===== config.mk =====
export PLATFORM = asap7
export DESIGN_NAME = decode_flat
export DESIGN_NICKNAME = d
export VERILOG_FILES = /design/src/rtl/decode_if.sv /design/src/rtl/decode.sv /design/src/flat_wrapper.sv
export SDC_FILE = /design/constraint.sdc
export NUM_CORES = 2
export LEC_CHECK = 0
export BUFFER_PORTS_ARGS = -buffer_cell BUFx4_ASAP7_75t_R
export CAP_MARGIN = 0
export CORE_MARGIN = 0.5
export CORE_UTILIZATION = 40
export CORNER = BC
export CTS_BUF_LIST = BUFx8_ASAP7_75t_R
export DETAILED_ROUTE_END_ITERATION = 10
export SYNTH_ARGS = -nofsm -noshare
export SYNTH_HDL_FRONTEND = slang
export SYNTH_SLANG_ARGS = --single-unit

===== constraint.sdc =====
# times in ps, capacitances in fF
create_clock -name clock -period 1210 [get_ports clock]
set_clock_uncertainty 15 [all_clocks]
set_input_delay 242 -clock clock [delete_from_list [all_inputs] [get_ports clock]]
set_output_delay 242 -clock clock [all_outputs]
set_load 10 [all_outputs]

===== src/rtl/decode_if.sv =====
// Decode-stage bus: IF/ID inputs, downstream stall/forward status, the
// register-file write port, and the registered ID/EX pipeline outputs.
// The slave modport is the decode stage; master is whatever surrounds it.
interface decode_if #(
    parameter int ADDRESS_SIZE = 32,
    parameter int DATA_SIZE    = 32
);
    // fetch -> decode
    logic [ADDRESS_SIZE-1:0] IF_ID_nextPC;
    logic [DATA_SIZE-1:0]    IF_ID_IR;
    // downstream stall requests and MEM-stage destination
    logic                    ex_stall_c;
    logic                    mem_stall_c;
    logic                    EX_MEM_reg_write;
    logic [4:0]              EX_MEM_rd;
    // write-back port into the register file
    logic                    wb_write_enable;
    logic [4:0]              wb_write_reg;
    logic [DATA_SIZE-1:0]    wb_write_data;
    // combinational feedback to fetch
    logic                    id_stall_c;
    logic                    branch_c;
    logic [ADDRESS_SIZE-1:0] branch_pc;
    // ID/EX pipeline register
    logic [ADDRESS_SIZE-1:0] ID_EX_nextPC;
    logic [DATA_SIZE-1:0]    ID_EX_A;
    logic [DATA_SIZE-1:0]    ID_EX_B;
    logic [DATA_SIZE-1:0]    ID_EX_imm;
    logic [4:0]              ID_EX_rs;
    logic [4:0]              ID_EX_rt;
    logic [4:0]              ID_EX_rd;
    logic [2:0]              ID_EX_alu_op;
    logic                    ID_EX_alu_src_imm;
    logic                    ID_EX_mem_read;
    logic                    ID_EX_mem_write;
    logic                    ID_EX_reg_write;

    modport slave (
        input  IF_ID_nextPC, IF_ID_IR, ex_stall_c, mem_stall_c,
               EX_MEM_reg_write, EX_MEM_rd,
               wb_write_enable, wb_write_reg, wb_write_data,
        output id_stall_c, branch_c, branch_pc,
               ID_EX_nextPC, ID_EX_A, ID_EX_B, ID_EX_imm,
               ID_EX_rs, ID_EX_rt, ID_EX_rd, ID_EX_alu_op,
               ID_EX_alu_src_imm, ID_EX_mem_read, ID_EX_mem_write, ID_EX_reg_write
    );

    modport master (
        output IF_ID_nextPC, IF_ID_IR, ex_stall_c, mem_stall_c,
               EX_MEM_reg_write, EX_MEM_rd,
               wb_write_enable, wb_write_reg, wb_write_data,
        input  id_stall_c, branch_c, branch_pc,
               ID_EX_nextPC, ID_EX_A, ID_EX_B, ID_EX_imm,
               ID_EX_rs, ID_EX_rt, ID_EX_rd, ID_EX_alu_op,
               ID_EX_alu_src_imm, ID_EX_mem_read, ID_EX_mem_write, ID_EX_reg_write
    );
endinterface


===== src/rtl/decode.sv =====
// MIPS-subset instruction decode stage: register file with write-through
// bypass, instruction decode, load-use / branch hazard detection, branch
// resolution in ID (one delay slot, no flush) and the ID/EX register.
module decode #(
    parameter int ADDRESS_SIZE = 32,
    parameter int DATA_SIZE    = 32
) (
    input  logic     clock,
    input  logic     reset_n,
    decode_if.slave  bus
);
    localparam logic [5:0] OP_RTYPE = 6'h00;
    localparam logic [5:0] OP_J     = 6'h02;
    localparam logic [5:0] OP_BEQ   = 6'h04;
    localparam logic [5:0] OP_BNE   = 6'h05;
    localparam logic [5:0] OP_ADDI  = 6'h08;
    localparam logic [5:0] OP_LW    = 6'h23;
    localparam logic [5:0] OP_SW    = 6'h2B;

    localparam logic [5:0] FN_ADD = 6'h20;
    localparam logic [5:0] FN_SUB = 6'h22;
    localparam logic [5:0] FN_AND = 6'h24;
    localparam logic [5:0] FN_OR  = 6'h25;
    localparam logic [5:0] FN_SLT = 6'h2A;

    localparam logic [2:0] ALU_ADD = 3'd0;
    localparam logic [2:0] ALU_SUB = 3'd1;
    localparam logic [2:0] ALU_AND = 3'd2;
    localparam logic [2:0] ALU_OR  = 3'd3;
    localparam logic [2:0] ALU_SLT = 3'd4;

    typedef struct packed {
        logic [ADDRESS_SIZE-1:0] next_pc;
        logic [DATA_SIZE-1:0]    a;
        logic [DATA_SIZE-1:0]    b;
        logic [DATA_SIZE-1:0]    imm;
        logic [4:0]              rs;
        logic [4:0]              rt;
        logic [4:0]              rd;
        logic [2:0]              alu_op;
        logic                    alu_src_imm;
        logic                    mem_read;
        logic                    mem_write;
        logic                    reg_write;
    } idex_t;

    // instruction fields
    logic [DATA_SIZE-1:0] ir;
    logic [5:0]           opcode;
    logic [5:0]           funct;
    logic [4:0]           rs;
    logic [4:0]           rt;
    logic [4:0]           rd_field;
    logic [DATA_SIZE-1:0] imm_ext;

    assign ir       = bus.IF_ID_IR;
    assign opcode   = ir[31:26];
    assign rs       = ir[25:21];
    assign rt       = ir[20:16];
    assign rd_field = ir[15:11];
    assign funct    = ir[5:0];
    assign imm_ext  = {{(DATA_SIZE-16){ir[15]}}, ir[15:0]};

    // register file and its read ports
    logic [DATA_SIZE-1:0] regs_q [32];
    logic [DATA_SIZE-1:0] rd_a;
    logic [DATA_SIZE-1:0] rd_b;

    // decode results
    logic       valid;
    logic [2:0] alu_op;
    logic       alu_src_imm;
    logic       mem_read;
    logic       mem_write;
    logic [4:0] dest;
    logic       reads_rs;
    logic       reads_rt;
    logic       is_beq;
    logic       is_bne;
    logic       is_j;

    // hazards / branch
    logic       load_use;
    logic       branch_haz;
    logic       id_stall;
    logic       down_stall;
    logic       taken;
    logic [ADDRESS_SIZE-1:0] br_off;

    idex_t idex_q;
    idex_t idex_d;
    idex_t dec_w;

    // Register file: r0 is never written; reset clears everything and wins over writes.
    always_ff @(posedge clock) begin
        if (!reset_n) begin
            for (int i = 0; i < 32; i++) regs_q[i] <= '0;
        end else if (bus.wb_write_enable && bus.wb_write_reg != 5'd0) begin
            regs_q[bus.wb_write_reg] <= bus.wb_write_data;
        end
    end

    // Read ports with write-through so a same-cycle WB is seen by decode.
    always_comb begin
        rd_a = regs_q[rs];
        rd_b = regs_q[rt];
        if (rs == 5'd0)
            rd_a = '0;
        else if (bus.wb_write_enable && bus.wb_write_reg == rs)
            rd_a = bus.wb_write_data;
        if (rt == 5'd0)
            rd_b = '0;
        else if (bus.wb_write_enable && bus.wb_write_reg == rt)
            rd_b = bus.wb_write_data;
    end

    // Opcode/funct decode; anything unrecognised stays invalid and becomes a bubble.
    always_comb begin
        valid       = 1'b0;
        alu_op      = ALU_ADD;
        alu_src_imm = 1'b0;
        mem_read    = 1'b0;
        mem_write   = 1'b0;
        dest        = 5'd0;
        reads_rs    = 1'b0;
        reads_rt    = 1'b0;
        is_beq      = 1'b0;
        is_bne      = 1'b0;
        is_j        = 1'b0;
        case (opcode)
            OP_RTYPE: begin
                valid    = 1'b1;
                dest     = rd_field;
                reads_rs = 1'b1;
                reads_rt = 1'b1;
                case (funct)
                    FN_ADD:  alu_op = ALU_ADD;
                    FN_SUB:  alu_op = ALU_SUB;
                    FN_AND:  alu_op = ALU_AND;
                    FN_OR:   alu_op = ALU_OR;
                    FN_SLT:  alu_op = ALU_SLT;
                    default: begin
                        valid    = 1'b0;
                        dest     = 5'd0;
                        reads_rs = 1'b0;
                        reads_rt = 1'b0;
                    end
                endcase
            end
            OP_ADDI: begin
                valid       = 1'b1;
                alu_src_imm = 1'b1;
                dest        = rt;
                reads_rs    = 1'b1;
            end
            OP_LW: begin
                valid       = 1'b1;
                alu_src_imm = 1'b1;
                mem_read    = 1'b1;
                dest        = rt;
                reads_rs    = 1'b1;
            end
            OP_SW: begin
                valid       = 1'b1;
                alu_src_imm = 1'b1;
                mem_write   = 1'b1;
                reads_rs    = 1'b1;
                reads_rt    = 1'b1;
            end
            OP_BEQ: begin
                valid    = 1'b1;
                is_beq   = 1'b1;
                reads_rs = 1'b1;
                reads_rt = 1'b1;
            end
            OP_BNE: begin
                valid    = 1'b1;
                is_bne   = 1'b1;
                reads_rs = 1'b1;
                reads_rt = 1'b1;
            end
            OP_J: begin
                valid = 1'b1;
                is_j  = 1'b1;
            end
            default: ;
        endcase
    end

    // Pack the decoded instruction; invalid encodings produce an all-zero bubble.
    always_comb begin
        dec_w = '0;
        if (valid) begin
            dec_w.next_pc     = bus.IF_ID_nextPC;
            dec_w.a           = rd_a;
            dec_w.b           = rd_b;
            dec_w.imm         = imm_ext;
            dec_w.rs          = rs;
            dec_w.rt          = rt;
            dec_w.rd          = dest;
            dec_w.alu_op      = alu_op;
            dec_w.alu_src_imm = alu_src_imm;
            dec_w.mem_read    = mem_read;
            dec_w.mem_write   = mem_write;
            dec_w.reg_write   = (dest != 5'd0);
        end
    end

    // Hazards: load-use on any real source operand; branches compare in ID so
    // they must also wait for any in-flight producer in EX or MEM.
    always_comb begin
        load_use   = idex_q.mem_read && (idex_q.rd != 5'd0) &&
                     ((reads_rs && idex_q.rd == rs) || (reads_rt && idex_q.rd == rt));
        branch_haz = (is_beq || is_bne) &&
                     ((idex_q.reg_write && (idex_q.rd == rs || idex_q.rd == rt)) ||
                      (bus.EX_MEM_reg_write && bus.EX_MEM_rd != 5'd0 &&
                       (bus.EX_MEM_rd == rs || bus.EX_MEM_rd == rt)));
        id_stall   = reset_n && (load_use || branch_haz);
        down_stall = bus.ex_stall_c || bus.mem_stall_c;
        taken      = (is_beq && rd_a == rd_b) || (is_bne && rd_a != rd_b) || is_j;
    end

    assign br_off         = {{(ADDRESS_SIZE-18){ir[15]}}, ir[15:0], 2'b00};
    assign bus.id_stall_c = id_stall;
    assign bus.branch_c   = reset_n && !id_stall && !down_stall && taken;
    assign bus.branch_pc  = is_j ? {bus.IF_ID_nextPC[ADDRESS_SIZE-1:28], ir[25:0], 2'b00}
                                 : bus.IF_ID_nextPC + br_off;

    // ID/EX next state: downstream stall holds, hazard inserts a bubble.
    always_comb begin
        idex_d = dec_w;
        if (down_stall)
            idex_d = idex_q;
        else if (id_stall)
            idex_d = '0;
    end

    // ID/EX register.
    always_ff @(posedge clock) begin
        if (!reset_n)
            idex_q <= '0;
        else
            idex_q <= idex_d;
    end

    assign bus.ID_EX_nextPC      = idex_q.next_pc;
    assign bus.ID_EX_A           = idex_q.a;
    assign bus.ID_EX_B           = idex_q.b;
    assign bus.ID_EX_imm         = idex_q.imm;
    assign bus.ID_EX_rs          = idex_q.rs;
    assign bus.ID_EX_rt          = idex_q.rt;
    assign bus.ID_EX_rd          = idex_q.rd;
    assign bus.ID_EX_alu_op      = idex_q.alu_op;
    assign bus.ID_EX_alu_src_imm = idex_q.alu_src_imm;
    assign bus.ID_EX_mem_read    = idex_q.mem_read;
    assign bus.ID_EX_mem_write   = idex_q.mem_write;
    assign bus.ID_EX_reg_write   = idex_q.reg_write;
endmodule


===== src/flat_wrapper.sv =====
// flat-port wrapper written by rule: the top's interface ports become plain ports
module decode_flat 
#(
    parameter int ADDRESS_SIZE = 32,
    parameter int DATA_SIZE    = 32
)
  (clock, reset_n, bus_IF_ID_nextPC, bus_IF_ID_IR, bus_ex_stall_c, bus_mem_stall_c, bus_EX_MEM_reg_write, bus_EX_MEM_rd, bus_wb_write_enable, bus_wb_write_reg, bus_wb_write_data, bus_id_stall_c, bus_branch_c, bus_branch_pc, bus_ID_EX_nextPC, bus_ID_EX_A, bus_ID_EX_B, bus_ID_EX_imm, bus_ID_EX_rs, bus_ID_EX_rt, bus_ID_EX_rd, bus_ID_EX_alu_op, bus_ID_EX_alu_src_imm, bus_ID_EX_mem_read, bus_ID_EX_mem_write, bus_ID_EX_reg_write);
  decode_if #(.ADDRESS_SIZE(ADDRESS_SIZE), .DATA_SIZE(DATA_SIZE)) bus_i ();
  input  logic clock;
  input  logic reset_n;
  input wire logic [$bits(bus_i.IF_ID_nextPC)-1:0] bus_IF_ID_nextPC;
  input wire logic [$bits(bus_i.IF_ID_IR)-1:0] bus_IF_ID_IR;
  input wire logic [$bits(bus_i.ex_stall_c)-1:0] bus_ex_stall_c;
  input wire logic [$bits(bus_i.mem_stall_c)-1:0] bus_mem_stall_c;
  input wire logic [$bits(bus_i.EX_MEM_reg_write)-1:0] bus_EX_MEM_reg_write;
  input wire logic [$bits(bus_i.EX_MEM_rd)-1:0] bus_EX_MEM_rd;
  input wire logic [$bits(bus_i.wb_write_enable)-1:0] bus_wb_write_enable;
  input wire logic [$bits(bus_i.wb_write_reg)-1:0] bus_wb_write_reg;
  input wire logic [$bits(bus_i.wb_write_data)-1:0] bus_wb_write_data;
  output wire logic [$bits(bus_i.id_stall_c)-1:0] bus_id_stall_c;
  output wire logic [$bits(bus_i.branch_c)-1:0] bus_branch_c;
  output wire logic [$bits(bus_i.branch_pc)-1:0] bus_branch_pc;
  output wire logic [$bits(bus_i.ID_EX_nextPC)-1:0] bus_ID_EX_nextPC;
  output wire logic [$bits(bus_i.ID_EX_A)-1:0] bus_ID_EX_A;
  output wire logic [$bits(bus_i.ID_EX_B)-1:0] bus_ID_EX_B;
  output wire logic [$bits(bus_i.ID_EX_imm)-1:0] bus_ID_EX_imm;
  output wire logic [$bits(bus_i.ID_EX_rs)-1:0] bus_ID_EX_rs;
  output wire logic [$bits(bus_i.ID_EX_rt)-1:0] bus_ID_EX_rt;
  output wire logic [$bits(bus_i.ID_EX_rd)-1:0] bus_ID_EX_rd;
  output wire logic [$bits(bus_i.ID_EX_alu_op)-1:0] bus_ID_EX_alu_op;
  output wire logic [$bits(bus_i.ID_EX_alu_src_imm)-1:0] bus_ID_EX_alu_src_imm;
  output wire logic [$bits(bus_i.ID_EX_mem_read)-1:0] bus_ID_EX_mem_read;
  output wire logic [$bits(bus_i.ID_EX_mem_write)-1:0] bus_ID_EX_mem_write;
  output wire logic [$bits(bus_i.ID_EX_reg_write)-1:0] bus_ID_EX_reg_write;
  assign bus_i.IF_ID_nextPC = bus_IF_ID_nextPC;
  assign bus_i.IF_ID_IR = bus_IF_ID_IR;
  assign bus_i.ex_stall_c = bus_ex_stall_c;
  assign bus_i.mem_stall_c = bus_mem_stall_c;
  assign bus_i.EX_MEM_reg_write = bus_EX_MEM_reg_write;
  assign bus_i.EX_MEM_rd = bus_EX_MEM_rd;
  assign bus_i.wb_write_enable = bus_wb_write_enable;
  assign bus_i.wb_write_reg = bus_wb_write_reg;
  assign bus_i.wb_write_data = bus_wb_write_data;
  assign bus_id_stall_c = bus_i.id_stall_c;
  assign bus_branch_c = bus_i.branch_c;
  assign bus_branch_pc = bus_i.branch_pc;
  assign bus_ID_EX_nextPC = bus_i.ID_EX_nextPC;
  assign bus_ID_EX_A = bus_i.ID_EX_A;
  assign bus_ID_EX_B = bus_i.ID_EX_B;
  assign bus_ID_EX_imm = bus_i.ID_EX_imm;
  assign bus_ID_EX_rs = bus_i.ID_EX_rs;
  assign bus_ID_EX_rt = bus_i.ID_EX_rt;
  assign bus_ID_EX_rd = bus_i.ID_EX_rd;
  assign bus_ID_EX_alu_op = bus_i.ID_EX_alu_op;
  assign bus_ID_EX_alu_src_imm = bus_i.ID_EX_alu_src_imm;
  assign bus_ID_EX_mem_read = bus_i.ID_EX_mem_read;
  assign bus_ID_EX_mem_write = bus_i.ID_EX_mem_write;
  assign bus_ID_EX_reg_write = bus_i.ID_EX_reg_write;
  decode #(.ADDRESS_SIZE(ADDRESS_SIZE), .DATA_SIZE(DATA_SIZE)) u_core (.clock(clock), .reset_n(reset_n), .bus(bus_i));
endmodule

### Word-level counts from Yosys, hierarchy flattened

Memories as Yosys holds them, arrays and structs flattened.
Cells that the tools add are included.

* flip-flop bits (word level): 150
* bits in latches: 0
* RAM bits: 1024
* memory bits (read-only): 0
* input bits: 112
* output and inout bits: 184
* logic and storage cells: 103
* memories kept: 1

* $add $sub $neg: 1
* $mul: 0
* divide/modulo/power cells: 0
* $lt $le $gt $ge: 0
* equal/unequal tests: 19
* shifts and indexed selects: 0
* muxes and demuxes: 28
* bitwise gates (word level): 0
* reduce and logical (&&, ||, !) cells: 42

Memory list
* u_core.regs_q: words 32, bits a word 32, read ports 2, clocked after memory_dff 0, write ports 32, RTL line decode.sv:65 `logic [DATA_SIZE-1:0] regs_q [32];`

Operators with widths (count)
* $mux 150: 2
* $mux 32: 6
* $eq 6x6->1 const B: 7
* $add 32x32->32: 1
* $eq 32x32->1: 1
* $ne 32x32->1: 1
* $reduce_or 32->1: 1
* $eq 5x5->1: 6
* $reduce_bool 5->1: 4
* $logic_and 1x1->1: 17
* $eq 6x3->1 const B: 2
* $mux 1: 12
* $pmux 3 s4: 1
* $logic_not 5->1: 2
* $mux 5: 2
* $pmux 5 s2: 1
* $reduce_or 5->1: 2
* $logic_or 1x1->1: 9
* $eq 6x2->1 const B: 1
* $eq 6x4->1 const B: 1
* $logic_not 6->1: 1
* $pmux 1 s2: 3
* $reduce_or 3->1: 2
* $reduce_or 6->1: 1
* other kinds (3): 4

### Longest topological paths before layout

* word-level depth: 13
* gate-level depth with buffers: 15
* gate-level depth less buffers: 13

### Worst setup path before layout

OpenSTA, ideal clock, no wires.

* path kind: input-to-output
* from: in bus_IF_ID_IR[21]
* to: out bus_branch_c
* data arrival time: 555.6 ps
* path slack: 397.4 ps
* cell stages on the path: 13
* buffers on the path: 4
* cells stage by stage: BUFx3 > BUFx6f > BUFx2 > BUFx2 > OA211x2 > OR5x1 > AO32x1 > OA21x2 > XOR2x2 > AND4x1 > AND5x1 > AND5x1 > OR3x2

* longest elaborated chain between the ends: 11
* elaborated cells on any way between the ends: 29

RTL lines
* start, declared: RTL line flat_wrapper.sv:12 `input wire logic [$bits(bus_i.IF_ID_IR)-1:0] bus_IF_ID_IR;`
* branches (longest 10 deep; another with $mem_v2 32x32)
* $logic_and 1x1->1 *: RTL line decode.sv:225 `assign bus.branch_c = reset_n && !id_stall && !down_stall && taken;`
* end, declared: RTL line flat_wrapper.sv:21 `output wire logic [$bits(bus_i.branch_c)-1:0] bus_branch_c;`

Every way passes the cells marked *.

### Final worst setup path

* from: in bus_IF_ID_IR[16]
* to: out bus_branch_c

* longest elaborated chain between the ends: 11
* elaborated cells on any way between the ends: 29

RTL lines (RTL line)
* branches (longest 10 deep; another with $mem_v2 32x32)
* $logic_and 1x1->1 *: decode.sv:225

Marks and branches as above.

==> impl_metrics.ini <==
[outcome]
status = finished, violations left
violations = slew limit

[critical_path]
path_cells = BUFx12 -> BUFx16f -> BUFx6f -> OA211x2 -> OA21x2 -> OR3x1 -> AO32x1 -> OA21x2 -> XNOR2x2 -> AND4x1 -> AND5x1 -> AND5x1 -> OR3x2 -> BUFx4
reg2reg_from = u_core.bus.ID_EX_rd[2]
crit_type = input port to output port
critPathLaunchType = input port
slowest_stage = OA211x2
endpoint_kind = output port
r2r_slack_ps = 798
crit-reg2reg-capture = u_core.bus.ID_EX_imm[12]
worstPathMaxFanout = 84
cp_data_arrival_time_ps = 816
r2r_cells = 9
max_stage_delay_ps = 57
cp.required_ps = 953

[sta]
fin_crit_sh_pct = 88.7
rsz0062_at_grt = false
finalHoldViolCount = 0
worstMarginPinSlew_ps = 363
fmax_mhz = 932
min_period_ps = 1073
max-slew-margin-rel_pct = -13.6
slew_violations = 78
setup_violations = 0
tns_ps = 0

[pwr]
p_leak_uw = 0.736
max-vdd-ir-drop_mv = 1.07
totalPowerFinal_uw = 3220
power_density_nw_per_um2 = 3160

[placement]
port_buffers = 295
dpl_cell_area_sq_um = 984
dp.cells = 8810
dpl.hpwl_mm = 22.7
gp_congestion = 0.637

[hold_path]
hold_path_class = flip-flop to flip-flop
min_from = u_core.bus.ID_EX_B[17]
whs_endpoint = u_core.bus.ID_EX_B[17]
whs_path_depth = 1

[clock_tree]
holdBufCountCts = 0
clk_path_buf_depth = 3
cts_resized = 0
cts_tree = done
h-tree-depth = 4
postCtsSetupBuffers = 0
root_buffer = BUFx8
cts.sinks = 1126
worstSkewPairLatency_ps = 94
cts_inserted_buffers = 140
clkSlewWorstSetupHoldPaths_ps = 12

[routing]
drc_errors = 0
drtIter0Drc = 3043
first_pass_iters = 6
avgViaCountPerCell = 9.71
vias = 87800
postRouteAntennaNets = 0
avgRoutedWirePerCell_microns = 4.29
wirelength_mm = 38.8

[yosys]
synthTopCellsByArea = DFFHQNx1, AO21x1, AND3x1
synth_warnings = 1
synth-seq-cells = 1126
async_flop_share_pct = 0
synth_cells = 8822
syn_area_sq_um = 994
yosys-top-cells-count = AO21x1, INVx1, AND3x1
syn_nets = 8935
synthDominantCellAreaShare_pct = 33.0
synth_cell_types = 48
synthFlopType = DFFHQNx1
avgSynthCellArea_sq_um = 0.113
yosysMostFrequentCell = AO21x1
yosysTopAreaCell = DFFHQNx1
yosysSeqAreaShare_pct = 33.0

[layout]
multiInputGateArea_sq_um = 546
design_area_sq_um = 1020
num_antenna_cells = 0
n_fill_cell = 12400
nNetsFinal = 8605
seq_area_sq_um = 328
drive_above_1_share_pct = 24.8
final_cells = 9046
syn_to_final_growth_pct = 2.37
final_util_pct = 41.1

[die]
start_util_pct = 40.2
die-area_sq_um = 2590
core_sq_um = 2470
io_pins = 296
rows = 184
die_x_microns = 50.8
die-height_microns = 50.8

[global_routing]
grt_pass1_vias = 70700
grt_max_degree = 148
gr-usage-all-layers_pct = 17.2
grt_overflow = 0
grt_pass1_wl_mm = 51.6

[flow_run]
maxCapViolations = 0
[worst max-delay path: cells and delay by family]
kind / cells / cell delay [ps]
simple gates: 5 / 133
buf+inv: 4 / 130
compound gates: 4 / 120
xor+xnor: 1 / 21
[how the worst max path moves through the flow]
stage | cells after the start | startpoint | slack [ps] | endpoint
4_1_cts | 14 | bus_IF_ID_IR[18] | 211 | bus_branch_c
5_1_grt | 12 | bus_IF_ID_IR[23] | 168 | bus_branch_c
6_report | 14 | bus_IF_ID_IR[16] | 137 | bus_branch_c
3_5_place_dp | 14 | bus_IF_ID_IR[18] | 211 | bus_branch_c
2_1_floorplan | 13 | bus_IF_ID_IR[21] | 397 | bus_branch_c
3_3_place_gp | 14 | bus_IF_ID_IR[18] | 212 | bus_branch_c
[metal layers]
layer  wire length, microns  vias to the layer above  GRT usage, %
M7                        2                        -             0
M6                       41                        2        0.0746
M5                     1560                       39          4.44
M4                     7090                      997          9.06
M3                    17600                     9170          33.0
M2                    12500                    48100          37.6
M1                        -                    29500             -
[stage by stage]
stage | hold slack, ps | worst slack [ps]
finish | 30.1 | 137
global route | 29.8 | 168
CTS | 28.1 | 211
detailed placement | 27.7 | 211
global placement | 28.0 | 212
floorplan | 19.4 | 397
[power by group]
group          switching, uW  leakage, uW  internal [uW]
sequential              7.12        0.186           1420
clock                    561       0.0277            648
combinational            340        0.522            237
total                    908        0.736           2310
[cells in the final DEF, fill, tap and decap left out, types with 14 or more instances in the layout]
| master | count |
|---|---|
| BUFx6f | 34 |
| AO32x1 | 82 |
| OR5x1 | 14 |
| AO221x1 | 70 |
| BUFx4 | 292 |
| OR4x1 | 79 |
| XNOR2x2 | 73 |
| XOR2x2 | 34 |
| NOR2x1 | 177 |
| OAI21x1 | 21 |
| OA21x2 | 307 |
| OR3x1 | 188 |
| AO222x2 | 14 |
| AOI211x1 | 18 |
| AO21x1 | 1382 |
| DFFHQNx1 | 1126 |
| INVx1 | 1218 |
| BUFx8 | 170 |
| OA211x2 | 736 |
| OAI22x1 | 16 |
| MAJx2 | 16 |
| BUFx3 | 102 |
| AND4x1 | 29 |
| AND3x1 | 1159 |
| OR2x2 | 36 |
| OA33x2 | 20 |
| AO22x1 | 26 |
| NAND2x1 | 807 |
| AND2x2 | 233 |
| AOI21x1 | 16 |
[cells by family after synthesis]
kind of cell,share of synthesized area [%]
xor+xnor,1.73
fa+ha+maj,0.232
compound gates,28.5
flops,33.0
buf+inv,12.1
simple gates,24.5
[registers in the layout, indices dropped and copies added (netlist names), 3 cells and up]
signal / cells
u_core.regs_q: 992
u_core.bus.ID_EX_B: 32
u_core.bus.ID_EX_nextPC: 32
u_core.bus.ID_EX_A: 32
u_core.bus.ID_EX_imm: 16
u_core.bus.ID_EX_rt: 5
u_core.bus.ID_EX_rs: 5
u_core.bus.ID_EX_rd: 5
u_core.bus.ID_EX_alu_op: 3
[final cells by class]
type	instances	share of cell area (%)
clock buffer	170	2.92
multi-input combinational	5612	53.6
inverter	1179	5.08
sequential	1126	32.3
tap	461	1.32
clock inverter	65	0.370
timing repair buffer	433	4.42
Note: power is estimated with default switching activity, not from simulation.
